[config.mk]
export PLATFORM = asap7
export DESIGN_NAME = hook_ctrl
export DESIGN_NICKNAME = d
export VERILOG_FILES = /design/src/rtl/hook_pkg.sv /design/src/rtl/sync_edge.sv /design/src/rtl/hook_ctrl.sv
export SDC_FILE = /design/constraint.sdc
export NUM_CORES = 1
export LEC_CHECK = 0
export BUFFER_PORTS_ARGS = -buffer_cell BUFx2_ASAP7_75t_R
export CAP_MARGIN = 10
export CELL_PAD_IN_SITES_DETAIL_PLACEMENT = 0
export CELL_PAD_IN_SITES_GLOBAL_PLACEMENT = 1
export CORE_ASPECT_RATIO = 1.75
export CORE_MARGIN = 1
export CORE_UTILIZATION = 45
export CORNER = WC
export DETAILED_ROUTE_END_ITERATION = 10
export PLACE_DENSITY_LB_ADDON = 0.1
export SYNTH_ARGS = -nofsm -noshare
export SYNTH_HDL_FRONTEND = slang
export SYNTH_SLANG_ARGS = --single-unit
[constraint.sdc]
# times in ps, capacitances in fF
create_clock -name clk -period 575 [get_ports clk]
set_input_delay 57.5 -clock clk [delete_from_list [all_inputs] [get_ports clk]]
set_output_delay 57.5 -clock clk [all_outputs]
set_load 5 [all_outputs]
[src/rtl/hook_pkg.sv]
// hook_pkg
// Shared definitions for the Gold Miner hook path: state encodings and
// the default game constants. drawcon and hook_moving use the same values.
// No ports; import with "import hook_pkg::*;".
package hook_pkg;

    // Default game constants
    localparam int ANG_STEPS   = 32;   // discrete swing angles, 0..ANG_STEPS-1
    localparam int SWING_DIV   = 2;    // frames per angle step
    localparam int LEN_MIN     = 16;   // resting rope length, px
    localparam int LEN_MAX     = 400;  // fully extended rope length, px
    localparam int EXT_SPEED   = 4;    // px per frame while extending
    localparam int RET_EMPTY   = 6;    // px per frame retracting, no load
    localparam int RET_LOADED  = 2;    // px per frame retracting, loaded
    localparam int DUMP_FRAMES = 30;   // frames spent in DUMP before scoring

    // Datapath widths
    localparam int ANG_W   = 5;        // hook_ang width
    localparam int LEN_W   = 10;       // hook_len width
    localparam int ARITH_W = 11;       // length arithmetic is done one bit wider
    localparam int CNT_W   = 8;        // swing / dump frame counters

    typedef enum logic [1:0] {
        ST_SWING   = 2'd0,
        ST_EXTEND  = 2'd1,
        ST_RETRACT = 2'd2,
        ST_DUMP    = 2'd3
    } hook_state_t;

endpackage

[src/rtl/sync_edge.sv]
// sync_edge
// Two-flop synchronizer followed by a rising-edge detector for a raw
// asynchronous player button. Shared by the fire button and the other
// player buttons.
//
// Ports:
//   i_clk   : destination clock
//   i_rst_n : asynchronous active-low reset
//   i_din   : raw asynchronous input
//   o_rise  : high for one i_clk cycle after the synchronized input rises
module sync_edge (
    input  logic i_clk,
    input  logic i_rst_n,
    input  logic i_din,
    output logic o_rise
);

    logic r_meta;
    logic r_sync;
    logic r_sync_d;

    always_ff @(posedge i_clk or negedge i_rst_n) begin
        if (!i_rst_n) begin
            r_meta   <= 1'b0;
            r_sync   <= 1'b0;
            r_sync_d <= 1'b0;
        end else begin
            r_meta   <= i_din;
            r_sync   <= r_meta;
            r_sync_d <= r_sync;
        end
    end

    // Combinational edge: the consumer registers it on the next edge, which
    // gives three clocks from the raw input to the consumer's flop.
    assign o_rise = r_sync & ~r_sync_d;

endmodule

[src/rtl/hook_ctrl.sv]
// hook_ctrl
// Frame-rate sequencer for the Gold Miner hook. Swings the hook angle,
// extends on a fire press, grabs on a collision, retracts at a
// load-dependent speed and issues a one-cycle score pulse after dumping
// the load. All state/angle/length updates happen on the frame tick
// derived from the falling edge of vsync; only fire capture is per-cycle.
//
// Ports:
//   clk         : pixel clock
//   rst         : asynchronous active-low reset
//   vsync       : VGA vertical sync (active-low pulse), same clock domain
//   fire        : raw player fire button, asynchronous to clk
//   hit         : high while the hook tip overlaps an object
//   hook_ang    : current angle index
//   hook_len    : current rope length, px
//   hook_state  : SWING=0, EXTEND=1, RETRACT=2, DUMP=3
//   grabbed     : an object is attached to the hook
//   score_pulse : one-cycle pulse when a load is delivered
module hook_ctrl
    import hook_pkg::*;
#(
    parameter int ANG_STEPS   = hook_pkg::ANG_STEPS,
    parameter int SWING_DIV   = hook_pkg::SWING_DIV,
    parameter int LEN_MIN     = hook_pkg::LEN_MIN,
    parameter int LEN_MAX     = hook_pkg::LEN_MAX,
    parameter int EXT_SPEED   = hook_pkg::EXT_SPEED,
    parameter int RET_EMPTY   = hook_pkg::RET_EMPTY,
    parameter int RET_LOADED  = hook_pkg::RET_LOADED,
    parameter int DUMP_FRAMES = hook_pkg::DUMP_FRAMES
) (
    input  logic             clk,
    input  logic             rst,
    input  logic             vsync,
    input  logic             fire,
    input  logic             hit,
    output logic [ANG_W-1:0] hook_ang,
    output logic [LEN_W-1:0] hook_len,
    output logic [1:0]       hook_state,
    output logic             grabbed,
    output logic             score_pulse
);

    // Frame tick
    logic r_vs_smp;     // vsync sampled this edge
    logic r_vs_prev;    // vsync sampled one edge earlier
    logic r_tick;       // one-cycle frame tick

    // Reset value 0 on both samples: a low or high vsync out of reset never
    // looks like a falling edge.
    always_ff @(posedge clk or negedge rst) begin
        if (!rst) begin
            r_vs_smp  <= 1'b0;
            r_vs_prev <= 1'b0;
            r_tick    <= 1'b0;
        end else begin
            r_vs_smp  <= vsync;
            r_vs_prev <= r_vs_smp;
            r_tick    <= r_vs_prev & ~r_vs_smp;
        end
    end

    // Fire capture
    logic w_fire_rise;

    sync_edge u_fire_sync (
        .i_clk   (clk),
        .i_rst_n (rst),
        .i_din   (fire),
        .o_rise  (w_fire_rise)
    );

    // Main sequencer state
    hook_state_t      r_state;
    logic [ANG_W-1:0] r_ang;
    logic             r_dir_up;     // 1: angle increasing, 0: decreasing
    logic [CNT_W-1:0] r_swing_cnt;
    logic [CNT_W-1:0] r_dump_cnt;
    logic [LEN_W-1:0] r_len;
    logic             r_grabbed;
    logic             r_fire_pend;
    logic             r_score;

    // Length arithmetic, one bit wider than the length so the extend sum
    // cannot wrap before saturation.
    logic [ARITH_W-1:0] w_len_wide;
    logic [ARITH_W-1:0] w_len_ext;
    logic [ARITH_W-1:0] w_len_ext_sat;
    logic [ARITH_W-1:0] w_ret_step;
    logic [ARITH_W-1:0] w_len_ret_sat;
    logic               w_ext_at_max;
    logic               w_ret_at_min;

    assign w_len_wide    = ARITH_W'(r_len);
    assign w_len_ext     = w_len_wide + ARITH_W'(EXT_SPEED);
    assign w_len_ext_sat = (w_len_ext >= ARITH_W'(LEN_MAX)) ? ARITH_W'(LEN_MAX) : w_len_ext;
    assign w_ext_at_max  = (w_len_ext_sat == ARITH_W'(LEN_MAX));

    assign w_ret_step    = r_grabbed ? ARITH_W'(RET_LOADED) : ARITH_W'(RET_EMPTY);
    // Compare before subtracting so the result never underflows.
    assign w_len_ret_sat = (w_len_wide <= ARITH_W'(LEN_MIN) + w_ret_step)
                           ? ARITH_W'(LEN_MIN) : (w_len_wide - w_ret_step);
    assign w_ret_at_min  = (w_len_ret_sat == ARITH_W'(LEN_MIN));

    // Swing boundary detection
    logic w_swing_wrap;
    logic w_at_top;
    logic w_at_bot;

    assign w_swing_wrap = (r_swing_cnt == CNT_W'(SWING_DIV - 1));
    assign w_at_top     = (r_ang == ANG_W'(ANG_STEPS - 1));
    assign w_at_bot     = (r_ang == '0);

    always_ff @(posedge clk or negedge rst) begin
        if (!rst) begin
            r_state     <= ST_SWING;
            r_ang       <= ANG_W'(ANG_STEPS / 2);
            r_dir_up    <= 1'b1;
            r_swing_cnt <= '0;
            r_dump_cnt  <= '0;
            r_len       <= LEN_W'(LEN_MIN);
            r_grabbed   <= 1'b0;
            r_fire_pend <= 1'b0;
            r_score     <= 1'b0;
        end else begin
            r_score <= 1'b0;

            // Presses outside SWING are dropped. A press landing on the same
            // cycle as a SWING tick is kept for the following tick.
            if (w_fire_rise && (r_state == ST_SWING)) begin
                r_fire_pend <= 1'b1;
            end

            if (r_tick) begin
                case (r_state)
                    ST_SWING: begin
                        if (r_fire_pend) begin
                            // Angle frozen on the launch tick.
                            r_state     <= ST_EXTEND;
                            r_fire_pend <= 1'b0;
                        end else if (w_swing_wrap) begin
                            r_swing_cnt <= '0;
                            // At an end stop the step period is spent turning
                            // around, so the end angle is held one extra period.
                            if (r_dir_up && w_at_top) begin
                                r_dir_up <= 1'b0;
                            end else if (!r_dir_up && w_at_bot) begin
                                r_dir_up <= 1'b1;
                            end else if (r_dir_up) begin
                                r_ang <= r_ang + 1'b1;
                            end else begin
                                r_ang <= r_ang - 1'b1;
                            end
                        end else begin
                            r_swing_cnt <= r_swing_cnt + 1'b1;
                        end
                    end

                    ST_EXTEND: begin
                        // Collision wins over growth on the same tick.
                        if (hit) begin
                            r_grabbed <= 1'b1;
                            r_state   <= ST_RETRACT;
                        end else begin
                            r_len <= LEN_W'(w_len_ext_sat);
                            if (w_ext_at_max) begin
                                r_grabbed <= 1'b0;
                                r_state   <= ST_RETRACT;
                            end
                        end
                    end

                    ST_RETRACT: begin
                        r_len <= LEN_W'(w_len_ret_sat);
                        if (w_ret_at_min) begin
                            if (r_grabbed) begin
                                r_state    <= ST_DUMP;
                                r_dump_cnt <= '0;
                            end else begin
                                r_state     <= ST_SWING;
                                r_swing_cnt <= '0;
                            end
                        end
                    end

                    ST_DUMP: begin
                        if (r_dump_cnt == CNT_W'(DUMP_FRAMES - 1)) begin
                            r_score     <= 1'b1;
                            r_grabbed   <= 1'b0;
                            r_state     <= ST_SWING;
                            r_swing_cnt <= '0;
                            r_dump_cnt  <= '0;
                        end else begin
                            r_dump_cnt <= r_dump_cnt + 1'b1;
                        end
                    end

                    default: begin
                        r_state <= ST_SWING;
                    end
                endcase
            end
        end
    end

    assign hook_ang    = r_ang;
    assign hook_len    = r_len;
    assign hook_state  = r_state;
    assign grabbed     = r_grabbed;
    assign score_pulse = r_score;

endmodule

==> results of run 1 <==
[worst max-delay path, stage by stage (launching register included)]
cell and delay, ps:
DFFASRHQNx1 131, XNOR2x1 47, OR5x1 89, AOI211x1 70, BUFx2 70, AND5x1 64, OA21x2 33
[final timing paths]
check | start | endpoint | slack [ps] | cells past startpoint
worst max-delay path | grabbed | r_swing_cnt[5] | 43 | 6
worst min-delay path | rst | hook_ang[3] | 19 | 2
worst max register to register | grabbed | r_swing_cnt[5] | 43 | 6
worst min register to register | u_fire_sync.r_meta | u_fire_sync.r_sync | 67 | 1
max in group asynchronous | rst | hook_len[6] | 398 | 3
min in group clk | vsync | r_vs_smp | 19 | 3
[power by group through the flow]
stage / sequential (uW) / combinational [uW] / clock, uW
floorplan: 97.4 / 180 / 0
detailed placement: 104 / 200 / 0
CTS: 103 / 201 / 44.7
global route: 104 / 211 / 47.2
finish: 102 / 201 / 43.8
global placement: 104 / 199 / 0
[layout by cell type (no fill, tap or decap), drive strengths merged, types with 2 or more instances in the layout]
cell type  instances
AND2              13
AO31               3
AO222              2
AO32               6
DFFASRHQN         43
OR3               19
INV               53
OR2                4
TIEHI             43
OA31               3
AOI21              4
OAI21              3
OR4                6
OA33               3
AND4              11
NOR2              13
AO21              22
OR5                6
OA211              5
FA                 2
AND3              11
NOR3               3
AOI211             5
BUF               48
NAND2             14
OA21               8
AOI221             3
XNOR2              8
AO22               4
[sequential cells by signal, summed over array words and instances (netlist names)]
signal                count
grabbed                   1
hook_ang                  5
hook_len                 10
hook_state                2
r_dir_up                  1
r_dump_cnt                8
r_fire_pend               1
r_swing_cnt               8
r_tick                    1
r_vs_prev                 1
r_vs_smp                  1
score_pulse               1
u_fire_sync.r_meta        1
u_fire_sync.r_sync        1
u_fire_sync.r_sync_d      1
[per-stage QoR]
step,total power (uW),worst slack (ps),cell area [um2],std cells,utilization [%]
CTS,349,44.7,48.4,466,53.9
finish,347,43.1,48.4,466,53.9
floorplan,277,12.5,43.7,341,-
detailed placement,304,53.6,47.2,453,52.5
global route,362,32.3,48.4,466,53.9
global placement,303,61.3,47.2,453,52.5
[cell families after synthesis]
family | Yosys count
and+or+nand+nor | 101
AOI/OAI and AO/OA | 75
buffers and inverters | 68
DFF | 43
xor gates and xnor gates | 9
adders and majority gates | 2
other | 1
[metal layers]
| layer | track usage, % | up-vias |
|---|---|---|
| M1 | - | 1147 |
| M2 | 14.6 | 1733 |
| M3 | 20.5 | 109 |
| M4 | 1.78 | 11 |
| M5 | 2.00 | 0 |
| M6 | 0 | 0 |
| M7 | 0 | - |
[final cells by class]
type	count	area [um2]	area share, %
Clock buffer	6	0.714	1.48
Tie cell	43	1.88	3.88
Tap cell	92	2.68	5.54
Multi-Input combinational cell	187	21.2	43.8
Inverter	51	2.39	4.94
Sequential cell	43	16.3	33.7
Clock inverter	2	0.175	0.361
Timing Repair Buffer	42	3.09	6.38
[repair_timing]
| item | CTS | global route |
|---|---|---|
| hold endpoints to repair | 3 | 0 |
| hold buffers | 5 | 0 |
| setup endpoints to repair | 0 | 0 |
==> summary.txt, run 1 <==
Status
  – Status: complete, no violations

Drt
  – First DRT Iteration DRCs: 67
  – Routed wl M4: 45 um
  – Routed Antenna Nets: 0
  – Drc violations: 0
  – WL M2: 288 um
  – WL/cell: 1.89 um
  – Uppermost layer routed: M5
  – DR vias: 3000
  – Vias/cell: 6.44
  – Drt first pass iters: 4
  – Routed wl M3: 530 um
  – Post-Route WL: 880 um

Power and ir drop
  – Power per Cell Area: 7170 mW/mm2
  – Leakage: 0.461 uW
  – Psw: 166 uW
  – Switching Share: 47.7%
  – P_int: 181 uW
  – Power share of the combinational group: 57.9%
  – Worst vdd ir: 0.00170 V
  – Clock power share: 12.6%
  – Sequential Power Share: 29.5%

Final layout
  – Fillcell total: 509
  – Antenna cell count: 0
  – Area delta synth->final: 15.7%
  – Share of cells above drive strength 1: 31.0%
  – # nets final: 380

GRT
  – Number of global-route vias before repair: 2912
  – First-pass GRT wire length: 1420 um
  – Global Route Usage Sum: 8.17%
  – Total grt overflow: 0
  – Largest net degree at the start of global routing: 27

Min path
  – HP Class: in -> async

Floorplanning
  – I/O pin cnt: 24
  – Die area: 137 um2
  – Starting Density: 46.6%
  – Die Ht: 14.8 um
  – Chip width: 9.29 um
  – FP Rows: 46
  – Core footprint: 89.9 um2

Clock tree
  – Clock buffer count from CTS: 5
  – Worst-skew pair later-pin latency: 84 ps
  – CTS Buffer Depth: 2
  – Clock Sinks: 43
  – # H-tree levels: 2
  – CTS tree: done
  – Clock root buffer: BUFx4
  – Reg clk slew, reported paths: 42 ps
  – Post_cts resized: 0
  – Setup Buffers After CTS: 0

Logic synthesis
  – Leading area contributor after synthesis: DFFASRHQNx1
  – Sequential area share after synthesis: 38.9%
  – Cells after Synth: 299
  – Synth cell types: 47
  – Adder-cell share of the synthesized area: 0.975%
  – Simple-Gate Fraction of Synth Area: 23.0%
  – Dominant cells by area after synthesis: DFFASRHQNx1, INVx1, AO21x1
  – Largest family of logic cells by synthesized area: compound AO/OA/AOI/OAI gates
  – Syn Area/Cell: 0.140 um2
  – Ys async rst share: 100%
  – XOR/XNOR Fraction of Synth Area: 3.48%
  – Synth Flop Type: DFFASRHQNx1
  – Count leader, synth: INVx1
  – Synthesis-stage register bit count: 43
  – Mapped Area: 41.9 um2
  – Post-synthesis compound-gate area fraction: 23.2%
  – Post-synth top cells: INVx1, DFFASRHQNx1, AO21x1
  – Top-area cell type share of the netlist area: 38.9%
  – Yosys warnings: 1

STA
  – Clk_skew: 7.07 ps
  – Setup violators final: 0
  – Sum Neg Setup Slack: 0 ps
  – Tmin final: 532 ps
  – Max Clk Rate: 1.88 GHz
  – Max-slew violations: 0
  – Tcrit/Tclk final: 92.5%
  – Worst slew pin tran: 190 ps
  – Final Hold Slack: 18.9 ps
  – Slew margin rel.: 40.8%
  – RSZ-0062 raised after global routing: no
  – Final hold viol count: 0

Run
  – Max_cap viols: 0

Place
  – Buffers on Ports: 23
  – Gpl congestion: 0.536
  – Post-DP HPWL: 679 um

Worst setup path
  – Setup crit start kind: flop
  – Critical Path End Type: flop
  – CP required: 632 ps
  – CP Max Fanout: 8
  – Crit path kind: reg -> reg
  – Arrival time at the worst endpoint: 589 ps
No activity file was read; power rests on OpenSTA's default activity.
==> run 2, diff against run 1 <==
--- a/config.mk
+++ b/config.mk
@@ -7,7 +7,7 @@
 export LEC_CHECK = 0
 export BUFFER_PORTS_ARGS = -buffer_cell BUFx2_ASAP7_75t_R
 export CAP_MARGIN = 10
-export CELL_PAD_IN_SITES_DETAIL_PLACEMENT = 0
+export CELL_PAD_IN_SITES_DETAIL_PLACEMENT = 1
 export CELL_PAD_IN_SITES_GLOBAL_PLACEMENT = 1
 export CORE_ASPECT_RATIO = 1.75
 export CORE_MARGIN = 1
==> summary.txt, run 2 (synthesis gave the netlist of run 1 again) <==
STA
  – Final Hold Slack: -2.04 ps
  – Tcrit/Tclk final: 91.4%
  – Max-slew violations: 0
  – Final hold viol count: 1
  – Slew margin rel.: 39.5%
  – RSZ-0062 raised after global routing: no
  – Clk_skew: 5.63 ps
  – Sum Neg Setup Slack: 0 ps
  – Setup violators final: 0
  – Max Clk Rate: 1.90 GHz
  – Tmin final: 525 ps
  – Worst slew pin tran: 194 ps

Floorplanning
  – Starting Density: 46.6%
  – Core footprint: 89.9 um2
  – Die Ht: 14.8 um
  – Die area: 137 um2
  – FP Rows: 46
  – Chip width: 9.29 um
  – I/O pin cnt: 24

Worst setup path
  – R2r setup slk: 50 ps
  – Arrival time at the worst endpoint: 582 ps
  – CP required: 632 ps
  – Setup crit start: grabbed
  – R2R Path Start: grabbed
  – Worst-path cell chain: XNOR2x1 -> OR5x1 -> AOI211x1 -> BUFx2 -> AND5x1 -> OA21x2
  – Crit path kind: reg -> reg
  – CP Max Fanout: 8
  – Delay of the slowest critical-path stage: 128 ps
  – Slowest CP cell: DFFASRHQNx1
  – Delay-heaviest family, CP: simple AND/OR/NAND/NOR gates
  – Critical Path End Type: flop
  – CP bufs+invs: 1
  – Setup crit start kind: flop

Power and ir drop
  – Leakage: 0.460 uW
  – Worst vdd ir: 0.00147 V
  – Power per Cell Area: 7190 mW/mm2

Clock tree
  – Clock root buffer: BUFx4
  – CTS Buffer Depth: 2
  – # H-tree levels: 2
  – CTS tree: done
  – Clock Sinks: 43
  – Post_cts resized: 0
  – Clock buffer count from CTS: 5
  – Reg clk slew, reported paths: 42 ps
  – Worst-skew pair later-pin latency: 84 ps

Final layout
  – Area delta synth->final: 15.5%
  – Antenna cell count: 0
  – Register area: 16.3 um2
  – Non-filler cells, final: 465
  – Commonest non-fill, non-tap cells in the layout: INVx1, DFFASRHQNx1, TIEHIx1
  – # nets final: 379
  – Max reg flops: 10
  – Commonest non-fill, non-tap cell in the layout: INVx1
  – Multi-input logic area: 21.2 um2
  – Share of cells above drive strength 1: 30.8%
  – Fillcell total: 654

Drt
  – Post-Route WL: 916 um
  – Routed Antenna Nets: 0
  – First DRT Iteration DRCs: 50
  – WL/cell: 1.97 um
  – Vias/cell: 6.49
  – Drt first pass iters: 3
  – DR vias: 3017
  – Drc violations: 0

Place
  – Gpl congestion: 0.536
  – Cell total after placement: 453
  – Post-DP HPWL: 718 um
  – Buffers on Ports: 23

GRT
  – Number of global-route vias before repair: 2998
  – First-pass GRT wire length: 1480 um
  – Largest net degree at the start of global routing: 27
  – Total grt overflow: 0
  – Global Route Usage Sum: 8.57%

Status
  – Failing checks: hold timing
  – Status: complete, but fails checks

Min path
  – HP Class: in -> async

Run
  – Max_cap viols: 0
[run 2: layout make-up]
type	count	area share (%)
Clock buffer	6	1.42
Clock inverter	2	0.392
Inverter	51	4.95
Multi-Input combinational cell	187	43.8
Sequential cell	43	33.7
Tap cell	92	5.55
Tie cell	43	3.89
Timing Repair Buffer	41	6.24
[run 2: where the power goes]
group	switching (uW)	internal, uW	total [uW]
sequential	24.4	77.8	102
combinational	118	83.8	202
clock	24.8	18.5	43.3
[run 2: per-stage QoR]
step	setup slack (ps)	utilization (%)	hold WS, ps	total power [uW]	area, um2
global placement	61.3	52.5	64.3	303	47.2
detailed placement	52.8	52.5	64.4	305	47.2
global route	28.2	53.8	2.05	360	48.3
floorplan	12.5	-	14.7	277	43.7
finish	49.6	53.8	-2.04	347	48.3
CTS	44.4	53.8	0.278	348	48.3
[run 2: worst paths after layout]
path | end | depth (start not counted)
setup / recovery | r_swing_cnt[5] | 6
hold / removal | hook_ang[3] | 1
setup reg to reg | r_swing_cnt[5] | 6
hold reg to reg | u_fire_sync.r_sync | 1
max in group asynchronous | r_swing_cnt[1] | 2
min in group clk | grabbed | 3
[run 2: routing by layer]
metal / share of wire, % / vias to the layer above / GRT usage (%) / wire, um
M4: 4.1 / 13 / 1.75 / 38
M7: 0 / - / 0 / 0
M6: 0 / 0 / 0 / 0
M5: 1.6 / 0 / 2.24 / 15
M3: 62 / 89 / 21.8 / 565
M1: - / 1145 / - / -
M2: 32 / 1770 / 14.9 / 296
[run 2: worst reg2reg max path, stage delays in order (launching register included)]
cell and delay (ps):
DFFASRHQNx1 128, XNOR2x1 47, OR5x1 89, AOI211x1 67, BUFx2 69, AND5x1 65, OA21x2 33
[run 2: timing repair]
item,CTS,global route
hold buffers,4,0
setup buffers,0,0
endpoints found under the hold margin,2,0
==> run 3, diff against run 2 <==
--- a/config.mk
+++ b/config.mk
@@ -14,7 +14,8 @@
 export CORE_UTILIZATION = 45
 export CORNER = WC
 export DETAILED_ROUTE_END_ITERATION = 10
-export PLACE_DENSITY_LB_ADDON = 0.1
+export PLACE_DENSITY = 0.77
+export SKIP_CTS_REPAIR_TIMING = 1
 export SYNTH_ARGS = -nofsm -noshare
 export SYNTH_HDL_FRONTEND = slang
 export SYNTH_SLANG_ARGS = --single-unit
==> summary.txt, run 3 (synthesis gave the netlist of run 1 again) <==
STA
  – RSZ-0062 raised after global routing: no
  – Tcrit/Tclk final: 93.6%
  – Max Clk Rate: 1.86 GHz
  – Setup violators final: 0
  – Tmin final: 538 ps
  – Worst slew pin tran: 210 ps
  – Slew margin rel.: 34.3%
  – Clk_skew: 5.74 ps
  – Max-slew violations: 0
  – Final hold viol count: 0
  – Sum Neg Setup Slack: 0 ps

Floorplanning
  – Chip width: 9.29 um
  – Die Ht: 14.8 um
  – Core footprint: 89.9 um2
  – Die area: 137 um2
  – Starting Density: 46.6%
  – I/O pin cnt: 24
  – FP Rows: 46

Clock tree
  – Reg clk slew, reported paths: 41 ps
  – CTS Buffer Depth: 2
  – CTS tree: done
  – # H-tree levels: 2
  – Clock Sinks: 43
  – Worst-skew pair later-pin latency: 84 ps
  – Clock root buffer: BUFx4
  – Clock buffer count from CTS: 5

Final layout
  – Final Cell Area: 48.1 um2
  – Commonest non-fill, non-tap cell in the layout: INVx1
  – Share of cells above drive strength 1: 30.3%
  – # nets final: 376
  – Max reg flops: 10
  – Area delta synth->final: 15.0%
  – Register area: 16.3 um2
  – Multi-input logic area: 21.2 um2
  – Commonest non-fill, non-tap cells in the layout: INVx1, DFFASRHQNx1, TIEHIx1
  – Fillcell total: 638
  – Antenna cell count: 0
  – Final Core Density: 53.6%

Drt
  – Post-Route WL: 899 um
  – WL/cell: 1.95 um
  – Vias/cell: 6.48
  – Routed Antenna Nets: 0
  – DR vias: 2993
  – Drc violations: 0
  – First DRT Iteration DRCs: 54
  – Drt first pass iters: 3

Min path
  – HP Class: in -> async

Power and ir drop
  – Power per Cell Area: 7190 mW/mm2
  – Power share of the combinational group: 57.4%
  – Worst vdd ir: 0.00145 V
  – Switching Share: 48.0%
  – P_int: 179 uW
  – Clock power share: 12.7%
  – Psw: 166 uW
  – Sequential Power Share: 29.9%
  – Leakage: 0.456 uW

Worst setup path
  – Arrival time at the worst endpoint: 595 ps
  – Critical Path End Type: flop
  – CP Max Fanout: 10
  – Crit path kind: reg -> reg
  – CP required: 632 ps
  – Setup crit start kind: flop

GRT
  – Global Route Usage Sum: 8.33%
  – Total grt overflow: 0
  – Largest net degree at the start of global routing: 31
  – Number of global-route vias before repair: 2887
  – First-pass GRT wire length: 1430 um

Place
  – Gpl congestion: 0.554
  – Post-Place Cell Area: 46.9 um2
  – Buffers on Ports: 23
  – Post-DP HPWL: 700 um

Run
  – Max_cap viols: 0

Status
  – Status: complete, no violations
[run 3: cell types whose count changed in the layout (fill, tap and decap cells not counted)]
cell    before  now
BUFx10       0    1
INVx3        1    2
BUFx2       39   36
BUFx8        1    0
INVx4        3    2
[run 3: cell type report]
type / instances / area share [%]
Clock inverter: 2 / 0.364
Tie cell: 43 / 3.91
Sequential cell: 43 / 33.9
Tap cell: 92 / 5.57
Clock buffer: 6 / 1.48
Multi-Input combinational cell: 187 / 44.0
Inverter: 51 / 4.97
Timing Repair Buffer: 38 / 5.82
[run 3: path summary, 6_finish.rpt]
path	cells past startpoint	end	start	slack [ps]
worst min-delay path	1	r_dump_cnt[5]	rst	6
worst min register to register	1	u_fire_sync.r_sync	u_fire_sync.r_meta	73
worst max-delay path	8	hook_state[0]	grabbed	37
min in group clk	3	r_vs_smp	vsync	21
max in group asynchronous	2	r_swing_cnt[5]	rst	416
worst max register to register	8	hook_state[0]	grabbed	37
[run 3: worst max-delay path: stages, from the launching register on]
cell         delay (ps)
DFFASRHQNx1         129
INVx2                39
FAx1                 43
NAND2x1              31
AND4x2               64
AOI211x1             58
BUFx2                72
NAND2x1              36
AO21x1               36
[run 3: power by group through the flow]
stage | clock network, uW | logic, uW | registers [uW]
floorplan | 0 | 180 | 97.4
global placement | 0 | 195 | 104
detailed placement | 0 | 197 | 105
CTS | 44.5 | 198 | 103
global route | 46.4 | 208 | 105
finish | 43.8 | 198 | 104
[run 3: per-layer routing]
metal  up-vias  routed length (um)  track usage, %
M5           0                  16            2.21
M4          11                  36            1.58
M7           -                   0               0
M2        1733                 291            14.3
M1        1139                   -               -
M6           0                   0               0
M3         110                 555            21.5
[run 3: per-stage QoR]
step           std cells  total power (uW)  worst slack (ps)  hold WS [ps]
6_report             462               346              36.8          6.39
5_1_grt              462               359              17.3          9.31
4_1_cts              458               346              40.2         -33.0
3_5_place_dp         450               302              42.3          64.9
3_3_place_gp         450               300              55.1          64.3
2_1_floorplan        341               277              12.5          14.7
